File: src/rtl/lfsr_scan_pkg.sv
// Shared widths, state encoding and seed-width helper for the LFSR seed scanner.
// Optional histogram build: LFSR_SCAN_HIST_EN.
package lfsr_scan_pkg;

    localparam int DEF_WIDTH  = 4;
    localparam int DEF_WIDTH2 = 3;
    localparam int DEF_LANES  = 5;

    function automatic int seed_width(input int w, input int w2);
        return 3 * w + 2 * w2;
    endfunction

    localparam int DEF_SEED_W = seed_width(DEF_WIDTH, DEF_WIDTH2);

    typedef enum logic [2:0] {
        IDLE,
        LOAD,
        RUN,
        COUNT,
        EVAL,
        NEXT
    } scan_state_t;

endpackage

File: src/rtl/lfsr_seed_scanner_if.sv
// Scanner control/status bundle; slave = scanner side, master = sequencer/sig_gen side.
// Optional histogram read port when LFSR_SCAN_HIST_EN is defined.
interface lfsr_seed_scanner_if
    import lfsr_scan_pkg::*;
#(
    parameter int WIDTH  = DEF_WIDTH,
    parameter int WIDTH2 = DEF_WIDTH2,
    parameter int LANES  = DEF_LANES
);
    localparam int SEED_W = seed_width(WIDTH, WIDTH2);

    logic              start;
    logic              busy;
    logic              done;
    logic              sg_reset;
    logic              sg_enable;
    logic [WIDTH-1:0]  INIT_0;
    logic [WIDTH-1:0]  INIT_1;
    logic [WIDTH-1:0]  INIT_2;
    logic [WIDTH2-1:0] INIT_3;
    logic [WIDTH2-1:0] INIT_4;
    logic [LANES-1:0]  pattern;
    logic              hit;
    logic [LANES:0]    cur_count;
    logic [LANES:0]    best_count;
    logic [SEED_W-1:0] best_seed;
`ifdef LFSR_SCAN_HIST_EN
    logic [LANES-1:0]  hist_addr;
    logic [LANES:0]    hist_data;

    modport slave (
        input  start, pattern, hist_addr,
        output busy, done, sg_reset, sg_enable,
        output INIT_0, INIT_1, INIT_2, INIT_3, INIT_4,
        output hit, cur_count, best_count, best_seed, hist_data
    );
    modport master (
        output start, pattern, hist_addr,
        input  busy, done, sg_reset, sg_enable,
        input  INIT_0, INIT_1, INIT_2, INIT_3, INIT_4,
        input  hit, cur_count, best_count, best_seed, hist_data
    );
`else
    modport slave (
        input  start, pattern,
        output busy, done, sg_reset, sg_enable,
        output INIT_0, INIT_1, INIT_2, INIT_3, INIT_4,
        output hit, cur_count, best_count, best_seed
    );
    modport master (
        output start, pattern,
        input  busy, done, sg_reset, sg_enable,
        input  INIT_0, INIT_1, INIT_2, INIT_3, INIT_4,
        input  hit, cur_count, best_count, best_seed
    );
`endif

endinterface

File: src/rtl/lfsr_seed_scanner_pattern_tracker.sv
// Occurrence bitmap + popcount of observed patterns; optional histogram (LFSR_SCAN_HIST_EN).
// Latency: bitmap updates on the sampling edge, popcount and histogram read are combinational.
// Backpressure: none; samples every cycle that sample is high.
module pattern_tracker
    import lfsr_scan_pkg::*;
#(
    parameter int LANES = DEF_LANES
)(
    input  logic             clock,
    input  logic             reset,
    input  logic             clear,
    input  logic             sample,
    input  logic [LANES-1:0] pattern,
`ifdef LFSR_SCAN_HIST_EN
    input  logic [LANES-1:0] hist_addr,
    output logic [LANES:0]   hist_data,
`endif
    output logic [LANES:0]   uniq_count
);
    localparam int DEPTH = 1 << LANES;
    localparam int CW    = LANES + 1;

    logic [DEPTH-1:0] bitmap;

    always_ff @(posedge clock or negedge reset) begin
        if (!reset) begin
            bitmap <= '0;
        end else if (clear) begin
            bitmap <= '0;
        end else if (sample) begin
            bitmap[pattern] <= 1'b1;
        end
    end

    // CW bits hold 2^LANES exactly, so the sum cannot wrap.
    always_comb begin
        uniq_count = '0;
        for (int i = 0; i < DEPTH; i++) begin
            uniq_count = uniq_count + CW'(bitmap[i]);
        end
    end

`ifdef LFSR_SCAN_HIST_EN
    logic [CW-1:0] hist [DEPTH];

    always_ff @(posedge clock or negedge reset) begin
        if (!reset) begin
            for (int i = 0; i < DEPTH; i++) hist[i] <= '0;
        end else if (clear) begin
            for (int i = 0; i < DEPTH; i++) hist[i] <= '0;
        end else if (sample && (hist[pattern] != '1)) begin
            hist[pattern] <= hist[pattern] + CW'(1);
        end
    end

    assign hist_data = hist[hist_addr];
`endif

endmodule

File: src/rtl/lfsr_seed_scanner.sv
// Sweeps every sig_gen seed, counts unique lout patterns per seed, tracks the best seed.
// Latency: RUN_CYCLES+4 cycles per seed; histogram port present with LFSR_SCAN_HIST_EN.
// Backpressure: none; start is ignored while busy.
module lfsr_seed_scanner
    import lfsr_scan_pkg::*;
#(
    parameter int     WIDTH      = DEF_WIDTH,
    parameter int     WIDTH2     = DEF_WIDTH2,
    parameter int     LANES      = DEF_LANES,
    parameter int     RUN_CYCLES = 500,
    parameter int     THRESHOLD  = 24,
    parameter longint SEED_LAST  = (longint'(1) << (3 * WIDTH + 2 * WIDTH2)) - 1
)(
    input logic                clock,
    input logic                reset,
    lfsr_seed_scanner_if.slave bus
);
    localparam int                SEED_W   = seed_width(WIDTH, WIDTH2);
    localparam int                CW       = LANES + 1;
    localparam int                RC_W     = $clog2(RUN_CYCLES + 1);
    localparam logic [SEED_W-1:0] SEED_END = SEED_W'(SEED_LAST);
    localparam logic [RC_W-1:0]   RUN_END  = RC_W'(RUN_CYCLES - 1);
    localparam logic [31:0]       THR_U    = THRESHOLD;

    scan_state_t       state;
    logic [SEED_W-1:0] seed;
    logic [RC_W-1:0]   run_cnt;
    logic [CW-1:0]     cur_count;
    logic [CW-1:0]     best_count;
    logic [SEED_W-1:0] best_seed;
    logic              busy;
    logic              done;
    logic              hit;
    logic              sg_reset;
    logic              sg_enable;
    logic [CW-1:0]     pop_count;

    pattern_tracker #(.LANES(LANES)) u_tracker (
        .clock      (clock),
        .reset      (reset),
        .clear      (state == LOAD),
        .sample     (state == RUN),
        .pattern    (bus.pattern),
`ifdef LFSR_SCAN_HIST_EN
        .hist_addr  (bus.hist_addr),
        .hist_data  (bus.hist_data),
`endif
        .uniq_count (pop_count)
    );

    always_ff @(posedge clock or negedge reset) begin
        if (!reset) begin
            state      <= IDLE;
            seed       <= '0;
            run_cnt    <= '0;
            cur_count  <= '0;
            best_count <= '0;
            best_seed  <= '0;
            busy       <= 1'b0;
            done       <= 1'b0;
            hit        <= 1'b0;
            sg_reset   <= 1'b1;
            sg_enable  <= 1'b0;
        end else begin
            done <= 1'b0;
            hit  <= 1'b0;
            case (state)
                IDLE: begin
                    if (bus.start) begin
                        state      <= LOAD;
                        seed       <= '0;
                        best_count <= '0;
                        best_seed  <= '0;
                        busy       <= 1'b1;
                        sg_reset   <= 1'b1;
                    end
                end
                LOAD: begin
                    state     <= RUN;
                    run_cnt   <= '0;
                    sg_reset  <= 1'b0;
                    sg_enable <= 1'b1;
                end
                RUN: begin
                    if (run_cnt == RUN_END) begin
                        state     <= COUNT;
                        sg_enable <= 1'b0;
                    end else begin
                        run_cnt <= run_cnt + RC_W'(1);
                    end
                end
                COUNT: begin
                    // hit is judged on the fresh popcount so it lands in EVAL.
                    state     <= EVAL;
                    cur_count <= pop_count;
                    hit       <= (32'(pop_count) >= THR_U);
                end
                EVAL: begin
                    state <= NEXT;
                    if (cur_count > best_count) begin
                        best_count <= cur_count;
                        best_seed  <= seed;
                    end
                    done <= (seed == SEED_END);
                end
                NEXT: begin
                    sg_reset <= 1'b1;
                    if (seed == SEED_END) begin
                        state <= IDLE;
                        busy  <= 1'b0;
                    end else begin
                        state <= LOAD;
                        seed  <= seed + SEED_W'(1);
                    end
                end
                default: begin
                    state     <= IDLE;
                    busy      <= 1'b0;
                    sg_reset  <= 1'b1;
                    sg_enable <= 1'b0;
                end
            endcase
        end
    end

    // Seed index maps MSB-first onto the five lane seeds.
    assign bus.INIT_0     = seed[SEED_W-1 -: WIDTH];
    assign bus.INIT_1     = seed[2*WIDTH2+2*WIDTH-1 -: WIDTH];
    assign bus.INIT_2     = seed[2*WIDTH2+WIDTH-1 -: WIDTH];
    assign bus.INIT_3     = seed[2*WIDTH2-1 -: WIDTH2];
    assign bus.INIT_4     = seed[WIDTH2-1:0];
    assign bus.busy       = busy;
    assign bus.done       = done;
    assign bus.hit        = hit;
    assign bus.sg_reset   = sg_reset;
    assign bus.sg_enable  = sg_enable;
    assign bus.cur_count  = cur_count;
    assign bus.best_count = best_count;
    assign bus.best_seed  = best_seed;

endmodule

File: src/flat_wrapper.sv
// flat-port wrapper written by rule: the top's interface ports become plain ports
module lfsr_seed_scanner_flat import lfsr_scan_pkg::*;
#(
    parameter int     WIDTH      = DEF_WIDTH,
    parameter int     WIDTH2     = DEF_WIDTH2,
    parameter int     LANES      = DEF_LANES,
    parameter int     RUN_CYCLES = 500,
    parameter int     THRESHOLD  = 24,
    parameter longint SEED_LAST  = (longint'(1) << (3 * WIDTH + 2 * WIDTH2)) - 1
)
  (clock, reset, bus_start, bus_pattern, bus_busy, bus_done, bus_sg_reset, bus_sg_enable, bus_INIT_0, bus_INIT_1, bus_INIT_2, bus_INIT_3, bus_INIT_4, bus_hit, bus_cur_count, bus_best_count, bus_best_seed);
  lfsr_seed_scanner_if #(.WIDTH(WIDTH), .WIDTH2(WIDTH2), .LANES(LANES)) bus_i ();
  input logic clock;
  input logic reset;
  input wire logic [$bits(bus_i.start)-1:0] bus_start;
  input wire logic [$bits(bus_i.pattern)-1:0] bus_pattern;
  output wire logic [$bits(bus_i.busy)-1:0] bus_busy;
  output wire logic [$bits(bus_i.done)-1:0] bus_done;
  output wire logic [$bits(bus_i.sg_reset)-1:0] bus_sg_reset;
  output wire logic [$bits(bus_i.sg_enable)-1:0] bus_sg_enable;
  output wire logic [$bits(bus_i.INIT_0)-1:0] bus_INIT_0;
  output wire logic [$bits(bus_i.INIT_1)-1:0] bus_INIT_1;
  output wire logic [$bits(bus_i.INIT_2)-1:0] bus_INIT_2;
  output wire logic [$bits(bus_i.INIT_3)-1:0] bus_INIT_3;
  output wire logic [$bits(bus_i.INIT_4)-1:0] bus_INIT_4;
  output wire logic [$bits(bus_i.hit)-1:0] bus_hit;
  output wire logic [$bits(bus_i.cur_count)-1:0] bus_cur_count;
  output wire logic [$bits(bus_i.best_count)-1:0] bus_best_count;
  output wire logic [$bits(bus_i.best_seed)-1:0] bus_best_seed;
  assign bus_i.start = bus_start;
  assign bus_i.pattern = bus_pattern;
  assign bus_busy = bus_i.busy;
  assign bus_done = bus_i.done;
  assign bus_sg_reset = bus_i.sg_reset;
  assign bus_sg_enable = bus_i.sg_enable;
  assign bus_INIT_0 = bus_i.INIT_0;
  assign bus_INIT_1 = bus_i.INIT_1;
  assign bus_INIT_2 = bus_i.INIT_2;
  assign bus_INIT_3 = bus_i.INIT_3;
  assign bus_INIT_4 = bus_i.INIT_4;
  assign bus_hit = bus_i.hit;
  assign bus_cur_count = bus_i.cur_count;
  assign bus_best_count = bus_i.best_count;
  assign bus_best_seed = bus_i.best_seed;
  lfsr_seed_scanner #(.WIDTH(WIDTH), .WIDTH2(WIDTH2), .LANES(LANES), .RUN_CYCLES(RUN_CYCLES), .THRESHOLD(THRESHOLD), .SEED_LAST(SEED_LAST)) u_core (.clock(clock), .reset(reset), .bus(bus_i));
endmodule
File: config.mk
export PLATFORM = asap7
export DESIGN_NAME = lfsr_seed_scanner_flat
export DESIGN_NICKNAME = d
export VERILOG_FILES = /design/src/rtl/lfsr_scan_pkg.sv /design/src/rtl/lfsr_seed_scanner_if.sv /design/src/rtl/lfsr_seed_scanner_pattern_tracker.sv /design/src/rtl/lfsr_seed_scanner.sv /design/src/flat_wrapper.sv
export SDC_FILE = /design/constraint.sdc
export NUM_CORES = 1
export LEC_CHECK = 0
export BUFFER_PORTS_ARGS = -buffer_cell BUFx4_ASAP7_75t_R
export CORE_UTILIZATION = 23
export CORNER = TC
export CTS_BUF_LIST = BUFx4_ASAP7_75t_R BUFx8_ASAP7_75t_R
export DETAILED_ROUTE_END_ITERATION = 8
export GPL_TIMING_DRIVEN = 1
export PLACE_DENSITY = 0.41
export SYNTH_ARGS = -nofsm -noshare
export SYNTH_HDL_FRONTEND = slang
export SYNTH_SLANG_ARGS = --single-unit
File: constraint.sdc
# times in ps, capacitances in fF
create_clock -name clock -period 1724 [get_ports clock]
set_input_delay 172.4 -clock clock [delete_from_list [all_inputs] [get_ports clock]]
set_output_delay 172.4 -clock clock [all_outputs]
set_load 5 [all_outputs]
After elaboration in Yosys (flattened, before gate mapping)
Cells that the tools add are included.
{"block": "word_totals", "register_bits": 97, "inputBits": 8, "output_inout_bits": 53, "word_cells": 107}
{"block": "classes", "n_addsub": 33, "n_lt_le_gt_ge": 4, "n_eq_ne": 13, "n_mux": 26, "n_bitwise": 4, "reduce_logical": 15}
{"operator": "6-bit by 1-bit adder with 6-bit output", "n": 26}
{"operator": "18-bit one-hot mux with 2 select lines", "n": 2}
{"operator": "32-bit two-way mux", "n": 2}
{"operator": "18-bit two-way mux", "n": 3}
{"operator": "32-bit OR", "n": 1}
{"operator": "18-bit by 1-bit adder with 18-bit output, second input constant", "n": 1}
{"operator": "18-bit equality test, second input constant", "n": 1}
{"operator": "3-bit one-hot mux with 6 select lines", "n": 1}
{"operator": "9-bit one-hot mux with 2 select lines", "n": 1}
{"operator": "6-bit two-way mux", "n": 2}
{"operator": "6-bit one-hot mux with 2 select lines", "n": 1}
{"operator": "9-bit by 1-bit adder with 9-bit output, second input constant", "n": 1}
{"operator": "9-bit equality test, second input constant", "n": 1}
{"operator": "9-bit two-way mux", "n": 1}
{"operator": "1-bit one-hot mux with 3 select lines", "n": 3}
{"operator": "3-bit AND reduction", "n": 3}
{"operator": "2-bit AND reduction", "n": 4}
{"operator": "4-bit OR reduction", "n": 2}
{"operator": "1-bit two-way mux", "n": 7}
{"operator": "5-bit by 1-bit adder with 6-bit output", "n": 1}
{"operator": "3-bit by 2-bit equality test with 1-bit output, second input constant", "n": 2}
{"operator": "3-bit equality test, second input constant", "n": 2}
{"operator": "6-bit by 5-bit >= comparator with 1-bit output, second input constant", "n": 1}
{"operator": "6-bit greater-than comparator", "n": 1}
{"operator": "16 further kinds", "n": 25}

Longest topological paths before layout
Gate-level depths: netlist (run 1).
{"block": "logic_depth", "ltp_word": 33, "ltp_mapped": 18, "depth_no_buf": 18}

Hierarchy
A second synthesis (run 1) with hierarchy kept.
{"block": "unflattened", "hier_cells": 569, "hier_area_um2": 80.627}
{"mod": "lfsr_seed_scanner", "n_inst": 1, "cells_per_inst": 374, "area_each_um2": 51.584, "seq_area_each_um2": 24.640}
{"mod": "pattern_tracker", "n_inst": 1, "cells_per_inst": 195, "area_each_um2": 29.043, "seq_area_each_um2": 12.131}

Worst setup path before layout (run 1)
Ideal clock, no wire load.
{"block": "synth_path", "path_type": "reg2reg", "start": "register u_core.u_tracker.bitmap[7]", "end": "register u_core.cur_count[3], in the netlist u_core.bus.cur_count[3]", "setup_ps": 18.9, "arrival_time_ps": 726.6, "t_required_ps": 1705.1, "setup_slack_ps": 978.5, "path_stages_with_launch": 19, "path_buffers": 0, "period_less_slack_ps": 745.5, "path_cell_list": "DFFASRHQNx1 -> FAx1 -> INVx1 -> FAx1 -> INVx1 -> FAx1 -> INVx1 -> FAx1 -> INVx1 -> FAx1 -> INVx1 -> FAx1 -> AND2x2 -> FAx1 -> INVx1 -> FAx1 -> XNOR2x2 -> XNOR2x2 -> OA21x2"}
{"block": "synth_via", "elab_chain_cells": 25}
{"item": "start, declared", "line": "lfsr_seed_scanner_pattern_tracker.sv:23", "rtl": "logic [DEPTH-1:0] bitmap;"}
{"item": "start signal, assigned", "line": "lfsr_seed_scanner_pattern_tracker.sv:27", "rtl": "bitmap <= '0;"}
{"item": "start signal, assigned", "line": "lfsr_seed_scanner_pattern_tracker.sv:29", "rtl": "bitmap <= '0;"}
{"item": "start signal, assigned by index", "line": "lfsr_seed_scanner_pattern_tracker.sv:31", "rtl": "bitmap[pattern] <= 1'b1;"}
{"item": "6-bit by 1-bit adder with 6-bit output (25 in a row)", "line": "lfsr_seed_scanner_pattern_tracker.sv:39", "rtl": "uniq_count = uniq_count + CW'(bitmap[i]);"}
{"item": "end signal, assigned", "line": "lfsr_seed_scanner.sv:95", "rtl": "cur_count <= pop_count;"}
{"item": "end, declared", "line": "lfsr_seed_scanner.sv:28", "rtl": "logic [CW-1:0] cur_count;"}
No other way between the ends.
A chain may end at the register's enable or synchronous reset.

Worst setup path after layout (run 1)
Ends and elaborated chain as after synthesis.

==> results.md, run 1 <==
- CP arrival: 846 ps
- Post-synth top flop: DFFASRHQNx1
- DR vias/cell: 6.92
- Hold Buf Count CTS: 0
- Startpoint Class: flip-flop
- Leak: 79.4 nW
- Max Clock Freq: 1260 MHz
- Clock sinks: 97
- Wire length per cell: 2.36 µm
- Setup TNS: 0 ps
- CP endpoint kind: flip-flop
- Max_cap viols: 0
- DRC: 0
- Vias in the first global route: 5,907
- CTS tree: done
- RePlAce Congestion: 0.562
- Syn Area/Cell: 0.139 µm²
- Synth Instances: 671
- Clock Path Buffers: 2
- Later-pin clock latency in the skew report: 71 ps
- Share of post-route cells with drive strength above 1: 25.5%
- Yosys reg bits: 97
- Worst-path fanout max: 6
- Area occupied by multi-input gates: 48.4 µm²
- Final instance area: 107 µm²
- Post-route ant nets: 0
- Grt total ovfl: 0
- Switching Fraction: 48.9%
- Clk network pwr share: 11.5%
- Fin crit period: 792 ps
- CTS Buf Count: 9
- Final Hold Vio Count: 0
- FF+latch area: 36.8 µm²
- Die height: 22.2 µm
- Int Power: 0.167 mW
- GRT Overall Usage: 5.65%
- Post-CTS setup buffers: 0
- 1st-iter DRT viols: 183
- CP required: 1778 ps
- H-tree levels: 3
- Buffers added on ports: 60
- Peak supply drop: 1.11 mV
- Switch Pwr: 0.160 mW
- Layout area overhead: 14.4%
- Synth Warn #: 1
- Antenna cells: 0
- Total Nets Final: 832
- First-pass GRT wire length: 3.40 mm
- DP Area: 105 µm²
- Post-synth cell types: 45
- Final Cycle Share: 46.0%
- Clk pin slew, worst setup/hold paths: 33 ps
- Io pins: 61
- Pre-antenna DRT Iters: 4
- Post-synthesis async set-or-reset flop share: 100%
- Pwr dens: 3060 nW/µm²
- Class of the worst hold path: flip-flop to flip-flop
- Flop pwr share: 26.5%
- Largest net degree at the start of global routing: 66
- Post_cts resized: 0
- Die X: 22.2 µm
- Setup violations, final: 0
- Post-synth design cell area: 93.4 µm²
- Final WL: 2.25 mm
- Crit Path Class: flip-flop to flip-flop
- Full die area: 491 µm²
- # rows: 74
- Root buf cell: BUFx4
- Outcome: completed
- Vias: 6,590
- Pins Over Slew Limit: 0
- Worst slew margin: 26.9%
- Unrepaired setup endpoints after global routing: false
- Worst Clk Skew: 5.62 ps
- Worst Max-Slew Pin Slew: 234 ps
- Core area: 401 µm²
- Detailed Place HPWL: 1.56 mm
- Starting density of the core: 23.3%
- Comb pwr share: 62.1%
- Sequential cell area fraction in the yosys report: 39.4%
- Layout fillers: 1,857
## path summary, 6_finish.rpt
path / startpoint / to / slack (ps) / cells past startpoint
worst min register to register: u_core.bus.sg_enable / u_core.bus.sg_enable / 63 / 1
min in group asynchronous: reset / u_core.bus.best_seed[9] / 112 / 1
max in group asynchronous: reset / u_core.bus.sg_reset / 1406 / 2
worst max register to register: u_core.u_tracker.bitmap[7] / u_core.bus.cur_count[3] / 932 / 18
worst max-delay path: u_core.u_tracker.bitmap[7] / u_core.bus.cur_count[3] / 932 / 18
worst min-delay path: u_core.bus.sg_enable / u_core.bus.sg_enable / 63 / 1
## flip-flops by register name, summed over array words and instances, names as in the netlist, 3 cells and up
register                 cells
u_core.seed                 18
u_core.bus.cur_count         6
u_core.bus.best_count        6
u_core.bus.best_seed        18
u_core.u_tracker.bitmap     32
u_core.state                 3
u_core.run_cnt               9
## per-stage QoR
stage	hold WS, ps	total power, mW	util [%]	std cells	setup slack [ps]
CTS	62.2	0.331	26.6	953	927
finish	62.7	0.327	26.6	953	932
global placement	63.5	0.293	26.1	937	947
floorplan	59.1	0.263	-	767	979
detailed placement	63.0	0.293	26.1	937	936
global route	65.5	0.344	26.6	953	882
## cells in the mapped netlist (2+ instances only)
master,number,share of area [%]
OA211x2,27,3.4
XNOR2x2,8,1.4
DFFASRHQNx1,97,39
NOR2x1,43,4.0
AND4x1,4,0.44
OA21x2,58,6.3
AO221x1,15,2.3
AND5x1,2,0.25
MAJx2,2,0.28
AND2x2,11,1.0
BUFx3,10,0.94
NOR3x1,17,2.9
AO32x1,5,0.62
AOI22x1,5,0.78
NAND2x1,27,2.5
AO22x1,10,1.4
OR2x2,4,0.37
AND2x4,2,0.31
OAI22x1,5,0.78
BUFx2,28,2.2
INVx1,104,4.9
OA31x2,3,0.70
OR3x1,36,3.4
AO21x1,29,2.7
BUFx6f,2,0.31
OR4x1,8,0.87
FAx1,24,5.2
AND3x1,41,3.8
AOI211x1,8,1.5
OAI21x1,16,2.0
AO31x2,2,0.50
OR5x1,3,0.37
BUFx4f,3,0.37
## power groups by stage
stage,clock network (mW),logic (mW),registers (mW)
2_1_floorplan,0,0.180,0.0823
3_3_place_gp,0,0.204,0.0886
3_5_place_dp,0,0.205,0.0888
4_1_cts,0.0392,0.205,0.0870
5_1_grt,0.0412,0.215,0.0883
6_report,0.0376,0.203,0.0866
## logic make-up after synthesis
| family | after synthesis | synth area share (%) |
|---|---|---|
| simple gates | 203 | 21.0 |
| compound gates | 186 | 23.6 |
| buf+inv | 148 | 8.74 |
| flops | 97 | 39.4 |
| fa+ha+maj | 26 | 5.53 |
| xor+xnor | 10 | 1.73 |
| other cells | 1 | 0.0468 |
## cell usage in the layout (no fill, tap or decap), types with 10 or more instances in the layout
cell,instances
NOR2x1,43
AND3x1,41
FAx1,24
AO21x1,29
NOR3x1,17
OA211x2,27
TIEHIx1,97
OAI21x1,16
NAND2x1,27
BUFx4,69
DFFASRHQNx1,97
OR3x1,36
AND2x2,11
AO22x1,10
INVx1,104
AO221x1,15
OA21x2,58
## layout make-up
class,count,area share (%)
Clock buffer,9,0.859
Timing Repair Buffer,65,6.14
Tie cell,97,3.97
Multi-Input combinational cell,425,45.3
Tap cell,148,4.04
Sequential cell,97,34.4
Clock inverter,7,0.982
Inverter,105,4.31
## critical path, stage by stage (launching register included)
cell         delay, ps
DFFASRHQNx1         74
FAx1                88
INVx1               22
FAx1                71
INVx1               21
FAx1                58
INVx1               19
FAx1                49
INVx1               20
FAx1                56
INVx1               18
FAx1                58
AND2x2              34
FAx1                20
INVx1               23
FAx1                48
XNOR2x2             46
XNOR2x2             28
OA21x2              20
## per-layer routing
layer	up-vias	GRT usage, %	routed length [µm]
M4	45	1.69	117
M6	0	0	4
M5	3	1.26	41
M2	3928	13.9	1000
M1	2410	-	-
M7	-	0	0
M3	204	10.8	1080
(Power assumes the default switching activity.)
==> inputs of run 2 (changes only) <==
ABC_AREA = 1   (was not set)
clock period = 780 ps   (was 1724 ps; I/O delays follow)
==> run 2 against run 1 <==
  * Clock skew is 1.1 ps higher
  * Flip-flop and latch count stayed put
  * First-iteration DRC count is 30% lower
  * Wire length is 26% lower
  * Global-route usage is 0.87 points lower
  * Final area is 9.5% lower
  * Maximum frequency is 8.2% higher
  * Non-clock buffer count is 1 higher
  * Hold slack worse by 40 ps
  * Synthesized area is 12% lower
  * Critical endpoint is now u_core.bus.hit
==> results.md, run 2 <==
- Starting density of the core: 23.4% (was 23.3%)
- Synth Instances: 605 (was 671)
- Layout area overhead: 18.1% (was 14.4%)
- Setup TNS: 0 ps (unchanged)
- Leak: 73.0 nW (was 79.4 nW)
- Outcome: completed (unchanged)
- Most frequent cell after synthesis: INVx1 (unchanged)
- 1st-iter DRT viols: 129 (was 183)
- Layout fillers: 1,653 (was 1,857)
- Root buf cell: BUFx4 (unchanged)
- Most common cell after layout, fill and taps aside: INVx1 (unchanged)
- Unrepaired setup endpoints after global routing: false (unchanged)
- Post-synth cell types: 30 (was 45)
- Class of the worst hold path: input port to asynchronous set/reset pin (was flip-flop to flip-flop)
- Clock sinks: 97 (unchanged)
- Post-synth top flop: DFFASRHQNx1 (unchanged)
- Worst Clk Skew: 6.69 ps (was 5.62 ps)
- Clock Path Buffers: 2 (unchanged)
- CP arrival: 783 ps (was 846 ps)
- Setup violations, final: 0 (unchanged)
- Worst-path fanout max: 2 (was 6)
- Total Nets Final: 791 (was 832)
- Final WL: 1.67 mm (was 2.25 mm)
- Post-route ant nets: 0 (unchanged)
- Synth Warn #: 1 (unchanged)
- CTS tree: done (unchanged)
- Worst slew margin: 46.2% (was 26.9%)
- Worst Max-Slew Pin Slew: 172 ps (was 234 ps)
- Grt total ovfl: 0 (unchanged)
- Detailed Place HPWL: 1.23 mm (was 1.56 mm)
- Critical Path, Cell by Cell: FAx1 -> INVx1 -> FAx1 -> INVx1 -> FAx1 -> INVx1 -> FAx1 -> INVx1 -> FAx1 -> INVx1 -> FAx1 -> AND2x2 -> FAx1 -> INVx1 -> FAx1 -> INVx1 -> AO21x1 -> AO21x1 -> OAI21x1 (was FAx1 -> INVx1 -> FAx1 -> INVx1 -> FAx1 -> INVx1 -> FAx1 -> INVx1 -> FAx1 -> INVx1 -> FAx1 -> AND2x2 -> FAx1 -> INVx1 -> FAx1 -> XNOR2x2 -> XNOR2x2 -> OA21x2)
- Buffers added on ports: 60 (unchanged)
- Syn Area/Cell: 0.135 µm² (was 0.139 µm²)
- RePlAce Congestion: 0.535 (was 0.562)
- Pwr dens: 4750 nW/µm² (was 3060 nW/µm²)
- Post-synthesis async set-or-reset flop share: 100% (unchanged)
- Crit Path Class: flip-flop to flip-flop (unchanged)
- Final Hold Vio Count: 0 (unchanged)
- DRC: 0 (unchanged)
- CTS Buf Count: 9 (unchanged)
- CP endpoint kind: flip-flop (unchanged)
- Later-pin clock latency in the skew report: 70 ps (was 71 ps)
- Wire length per cell: 1.85 µm (was 2.36 µm)
- Largest registers: u_core.u_tracker.bitmap x32, u_core.bus.best_seed x18, u_core.seed x18 (unchanged)
- Vias: 5,236 (was 6,590)
- Yosys reg bits: 97 (unchanged)
- Pre-antenna DRT Iters: 3 (was 4)
- Fin crit period: 732 ps (was 792 ps)
- Reg with most FFs: u_core.u_tracker.bitmap (unchanged)
- Largest net degree at the start of global routing: 52 (was 66)
- Synth area leader: DFFASRHQNx1 (unchanged)
- Vias in the first global route: 4,875 (was 5,907)
- Most frequent cells in the layout: INVx1 (111), DFFASRHQNx1 (97), TIEHIx1 (97) (was INVx1 (104), DFFASRHQNx1 (97), TIEHIx1 (97))
- Final core utilization: 27.6% (was 26.6%)
- Synth top area cells: DFFASRHQNx1 (45%), NAND2x1 (9.1%), AO21x1 (6.1%) (was DFFASRHQNx1 (39%), OA21x2 (6.3%), FAx1 (5.2%))
- Pins Over Slew Limit: 0 (unchanged)
- Die height: 20.9 µm (was 22.2 µm)
- Post-synth design cell area: 81.9 µm² (was 93.4 µm²)
- Startpoint Class: flip-flop (unchanged)
- Sequential cell area fraction in the yosys report: 44.9% (was 39.4%)
- Share of post-route cells with drive strength above 1: 20.2% (was 25.5%)
- Full die area: 435 µm² (was 491 µm²)
- Top cells by count, synth: INVx1 (111), DFFASRHQNx1 (97), NAND2x1 (85) (was INVx1 (104), DFFASRHQNx1 (97), OA21x2 (58))
- GRT Overall Usage: 4.78% (was 5.65%)
- Worst path slowest cell: DFFASRHQNx1 (was FAx1)
- # rows: 69 (was 74)
- Io pins: 61 (unchanged)
- Max Clock Freq: 1370 MHz (was 1260 MHz)
- Area share of the leading cell type in the synthesized netlist: 44.9% (was 39.4%)
- Crit path largest cell delay: 77 ps (was 88 ps)
- CP most frequent cell: FAx1 (unchanged)
- DR vias/cell: 5.80 (was 6.92)
- Die X: 20.9 µm (was 22.2 µm)
- Antenna cells: 0 (unchanged)
- Final Cycle Share: 93.9% (was 46.0%)
- Max_cap viols: 0 (unchanged)
- Max FFs per register: 32 (unchanged)
- H-tree levels: 3 (unchanged)
- Crit path buffers/inverters: 7 (was 6)
- CP required: 831 ps (was 1778 ps)
- Clk pin slew, worst setup/hold paths: 31 ps (was 33 ps)
- Peak supply drop: 1.39 mV (was 1.11 mV)
- Core area: 350 µm² (was 401 µm²)
- First-pass GRT wire length: 2.60 mm (was 3.40 mm)
- Largest delay contributor family on the critical path: adder cells (unchanged)
[run 2: cell types whose count changed in the layout (fill, tap and decap cells not counted), moves of 17 or more]
cell	delta
NOR3x1	-17
AND2x2	+18
OR3x1	-22
OA211x2	-27
OA21x2	-49
NAND2x1	+58
AND3x1	-18
AOI21x1	+23
AO21x1	+28
[run 2: metal layers]
| metal | routed length (µm) | track usage (%) |
|---|---|---|
| M2 | 718 | 10.9 |
| M5 | 38 | 1.19 |
| M4 | 95 | 1.67 |
| M6 | 0 | 0 |
| M7 | 0 | 0 |
| M3 | 812 | 9.59 |
[run 2: timing repair]
action	CTS	global route
setup endpoints to repair	0	1
setup buffers	0	2
resized for setup	0	0
hold buffers	0	0
[run 2: cells by family (layout without fill, tap and decap cells)]
family	after synthesis	count (layout)	share of synthesized area, %
compound gates	112	112	13.9
buf+inv	146	209	8.89
simple gates	214	214	24.2
xor+xnor	8	8	1.57
flops	97	97	44.9
fa+ha+maj	27	27	6.46
other cells	1	97	0.0534
[run 2: final cells by class]
class | instances | area [µm²] | share of cell area [%]
multi-input cells | 361 | 37.8 | 39.1
flip-flops and latches | 97 | 36.8 | 38.0
repair buffers | 66 | 6.65 | 6.87
inverters | 127 | 5.79 | 5.98
tie cells | 97 | 4.24 | 4.39
well taps | 138 | 4.02 | 4.16
clock buffers | 9 | 0.919 | 0.950
clock inverters | 7 | 0.554 | 0.573
[run 2: power by group]
group	switching, mW	internal, mW
Combinational	0.165	0.0813
Sequential	0.0159	0.117
Clock	0.0545	0.0248
Total	0.236	0.223
[run 2: final timing paths]
| check | startpoint | cells after the start | endpoint | slack (ps) |
|---|---|---|---|---|
| worst max-delay path | u_core.u_tracker.bitmap[25] | 19 | u_core.bus.hit | 48 |
| worst min-delay path | reset | 1 | u_core.bus.best_seed[14] | 23 |
| worst max register to register | u_core.u_tracker.bitmap[25] | 19 | u_core.bus.hit | 48 |
| max in group asynchronous | reset | 2 | u_core.u_tracker.bitmap[23] | 630 |
| worst min register to register | u_core.bus.busy | 1 | u_core.bus.busy | 56 |
| min in group clock | bus_start | 4 | u_core.bus.busy | 52 |
[run 2: worst register-to-register path: stages (launching register included)]
cell         delay [ps]
DFFASRHQNx1          77
FAx1                 61
INVx1                20
FAx1                 52
INVx1                19
FAx1                 55
INVx1                23
FAx1                 54
INVx1                21
FAx1                 56
INVx1                20
FAx1                 60
AND2x2               37
FAx1                 31
INVx1                21
FAx1                 29
INVx1                17
AO21x1               23
AO21x1               29
OAI21x1              14
[run 2: stage by stage]
step / instance area, µm² / hold slack (ps) / power [mW] / cells / worst slack (ps)
floorplan: 86.1 / 51.3 / 0.355 / 701 / 77.9
global placement: 95.1 / 58.3 / 0.388 / 884 / 52.0
detailed placement: 95.1 / 57.8 / 0.388 / 884 / 42.5
CTS: 96.6 / 25.0 / 0.467 / 900 / 39.4
global route: 96.7 / 20.5 / 0.485 / 902 / 0.422
finish: 96.7 / 22.7 / 0.459 / 902 / 47.8
==> inputs of run 3 (changes only) <==
RECOVER_POWER = 25   (was not set)
==> run 3 against run 2 <==
  * Register-to-register slack is essentially flat
  * Combinational power is essentially flat
  * First-iteration DRC count did not move
  * Clock power hardly changed
  * Cell count unchanged
  * Sequential share of layout area about the same
  * Wire length unchanged
  * Maximum frequency unchanged
  * Clock skew hardly changed
  * Largest power group unchanged
==> results.md, run 3 (same netlist as run 2, synthesis figures left out) <==
- Max Clock Freq: 1370 MHz (unchanged)
- Most frequent cells in the layout: INVx1 (111), DFFASRHQNx1 (97), TIEHIx1 (97) (unchanged)
- Layout area overhead: 18.1% (about the same)
- Starting density of the core: 23.4% (unchanged)
- Pins Over Slew Limit: 0 (unchanged)
- Critical path endpoint: u_core.bus.hit (unchanged)
- DR vias/cell: 5.80 (unchanged)
- Core area: 350 µm² (unchanged)
- CP startpoint: u_core.u_tracker.bitmap[25] (unchanged)
- Io pins: 61 (unchanged)
- Max FFs per register: 32 (unchanged)
- Fin crit period: 732 ps (about the same)
- Antenna cells: 0 (unchanged)
- Switch Pwr: 0.236 mW (about the same)
- Setup ws final: 47.8 ps (about the same)
- Leak: 73.0 nW (about the same)
- Clock sinks: 97 (unchanged)
- CP endpoint kind: flip-flop (unchanged)
- Startpoint Class: flip-flop (unchanged)
- R2r endpoint: u_core.bus.hit (unchanged)
- Unrepaired setup endpoints after global routing: false (unchanged)
- Final core utilization: 27.6% (about the same)
- Max_cap viols: 0 (unchanged)
- Flop pwr share: 29.0% (was 28.9%)
- Worst slew margin: 20.7% (was 46.2%)
- Buffers added on ports: 60 (unchanged)
- Tot Pwr: 0.459 mW (about the same)
- Worst Clk Skew: 6.71 ps (was 6.69 ps)
- Pre-antenna DRT Iters: 3 (unchanged)
- Root buf cell: BUFx4 (unchanged)
- CTS tree: done (unchanged)
- Reg with most FFs: u_core.u_tracker.bitmap (unchanged)
- Crit Path Class: flip-flop to flip-flop (unchanged)
- Worst Reg-to-Reg Cells: 19 (unchanged)
- Hold Buf Count CTS: 0 (unchanged)
- Die X: 20.9 µm (unchanged)
- Final WL: 1.67 mm (unchanged)
- R2R setup slack: 48 ps (about the same)
- Wire length per cell: 1.85 µm (unchanged)
- H-tree levels: 3 (unchanged)
- Clk network pwr share: 17.3% (about the same)
- Worst-path fanout max: 2 (unchanged)
- Final Hold Vio Count: 0 (unchanged)
- Setup violations, final: 0 (unchanged)
- Clock Path Buffers: 2 (unchanged)
- Largest net degree at the start of global routing: 52 (unchanged)
- Full die area: 435 µm² (unchanged)
- Comb pwr share: 53.8% (about the same)
- Final Cycle Share: 93.9% (about the same)
- R2R Path Start: u_core.u_tracker.bitmap[25] (unchanged)
- 1st-iter DRT viols: 129 (unchanged)
- CP required: 831 ps (about the same)
- Share of post-route cells with drive strength above 1: 20.2% (unchanged)
- Largest registers: u_core.u_tracker.bitmap x32, u_core.bus.best_seed x18, u_core.seed x18 (unchanged)
- Pwr dens: 4750 nW/µm² (about the same)
- Post-route ant nets: 0 (unchanged)
- Hold slack: 47.5 ps (was 22.7 ps)
- DP Area: 95.1 µm² (unchanged)
- Vias in the first global route: 4,875 (unchanged)
- DRC: 0 (unchanged)
- Class of the worst hold path: input port to asynchronous set/reset pin (unchanged)
- Worst Max-Slew Pin Slew: 254 ps (was 172 ps)
- GRT Overall Usage: 4.78% (unchanged)
- Dpl cells: 884 (unchanged)
- Final instance area: 96.7 µm² (about the same)
- Later-pin clock latency in the skew report: 70 ps (about the same)
- Switching Fraction: 51.4% (about the same)
- Fin cells: 902 (unchanged)
- # rows: 69 (unchanged)
- Grt total ovfl: 0 (unchanged)
- Peak supply drop: 1.40 mV (was 1.39 mV)
- CP arrival: 783 ps (about the same)
- Setup TNS: 0 ps (unchanged)
- Detailed Place HPWL: 1.23 mm (unchanged)
- First-pass GRT wire length: 2.60 mm (unchanged)
- RePlAce Congestion: 0.535 (unchanged)
- Most common cell after layout, fill and taps aside: INVx1 (unchanged)
- Outcome: completed (unchanged)
- Int Power: 0.223 mW (about the same)
- Total Nets Final: 791 (unchanged)
- Vias: 5,236 (unchanged)
- Setup WS pre-CTS: 42.5 ps (unchanged)
- Die height: 20.9 µm (unchanged)
- Clk pin slew, worst setup/hold paths: 31 ps (about the same)
- CTS Buf Count: 9 (unchanged)
run 3: power by group through the flow:
stage / clock network (mW) / registers [mW] / logic (mW)
2_1_floorplan: 0 / 0.135 / 0.221
4_1_cts: 0.0828 / 0.133 / 0.251
6_report: 0.0794 / 0.133 / 0.247
3_3_place_gp: 0 / 0.137 / 0.251
5_1_grt: 0.0864 / 0.134 / 0.264
3_5_place_dp: 0 / 0.137 / 0.251
run 3: cell type report:
type                            instances  area, µm²
Fill cell                            1655        253
Sequential cell                        97       36.8
Multi-Input combinational cell        361       37.8
Tie cell                               97       4.24
Timing Repair Buffer                   66       6.60
Inverter                              127       5.79
Tap cell                              138       4.02
Clock inverter                          7      0.554
Clock buffer                            9      0.919
run 3: what timing repair did:
| action | CTS | global route |
|---|---|---|
| endpoints found under the setup margin | 0 | 1 |
| gates resized for setup | 0 | 0 |
| setup buffers | 0 | 2 |
run 3: per-layer routing:
layer	track usage [%]	vias to the layer above	wire [µm]
M7	0	-	0
M5	1.19	0	38
M3	9.59	143	812
M4	1.67	31	95
M6	0	0	0
M2	10.9	3058	719
M1	-	2004	-
run 3: worst min path at each step:
stage / startpoint / endpoint / slack [ps] / depth (start not counted)
floorplan: reset / u_core.bus.sg_reset / 51 / 0
global placement: u_core.bus.busy / u_core.bus.busy / 58 / 1
detailed placement: u_core.bus.busy / u_core.bus.busy / 58 / 1
CTS: reset / u_core.bus.best_seed[14] / 25 / 1
global route: bus_start / u_core.bus.busy / 51 / 4
finish: reset / u_core.bus.best_seed[14] / 47 / 1
run 3: worst max-delay path: stages, from the launching register on:
cell and delay (ps):
DFFASRHQNx1 77, FAx1 61, INVx1 20, FAx1 52
INVx1 19, FAx1 55, INVx1 23, FAx1 53
INVx1 21, FAx1 56, INVx1 19, FAx1 59
AND2x2 37, FAx1 31, INVx1 20, FAx1 29
INVx1 17, AO21x1 23, AO21x1 29, OAI21x1 14
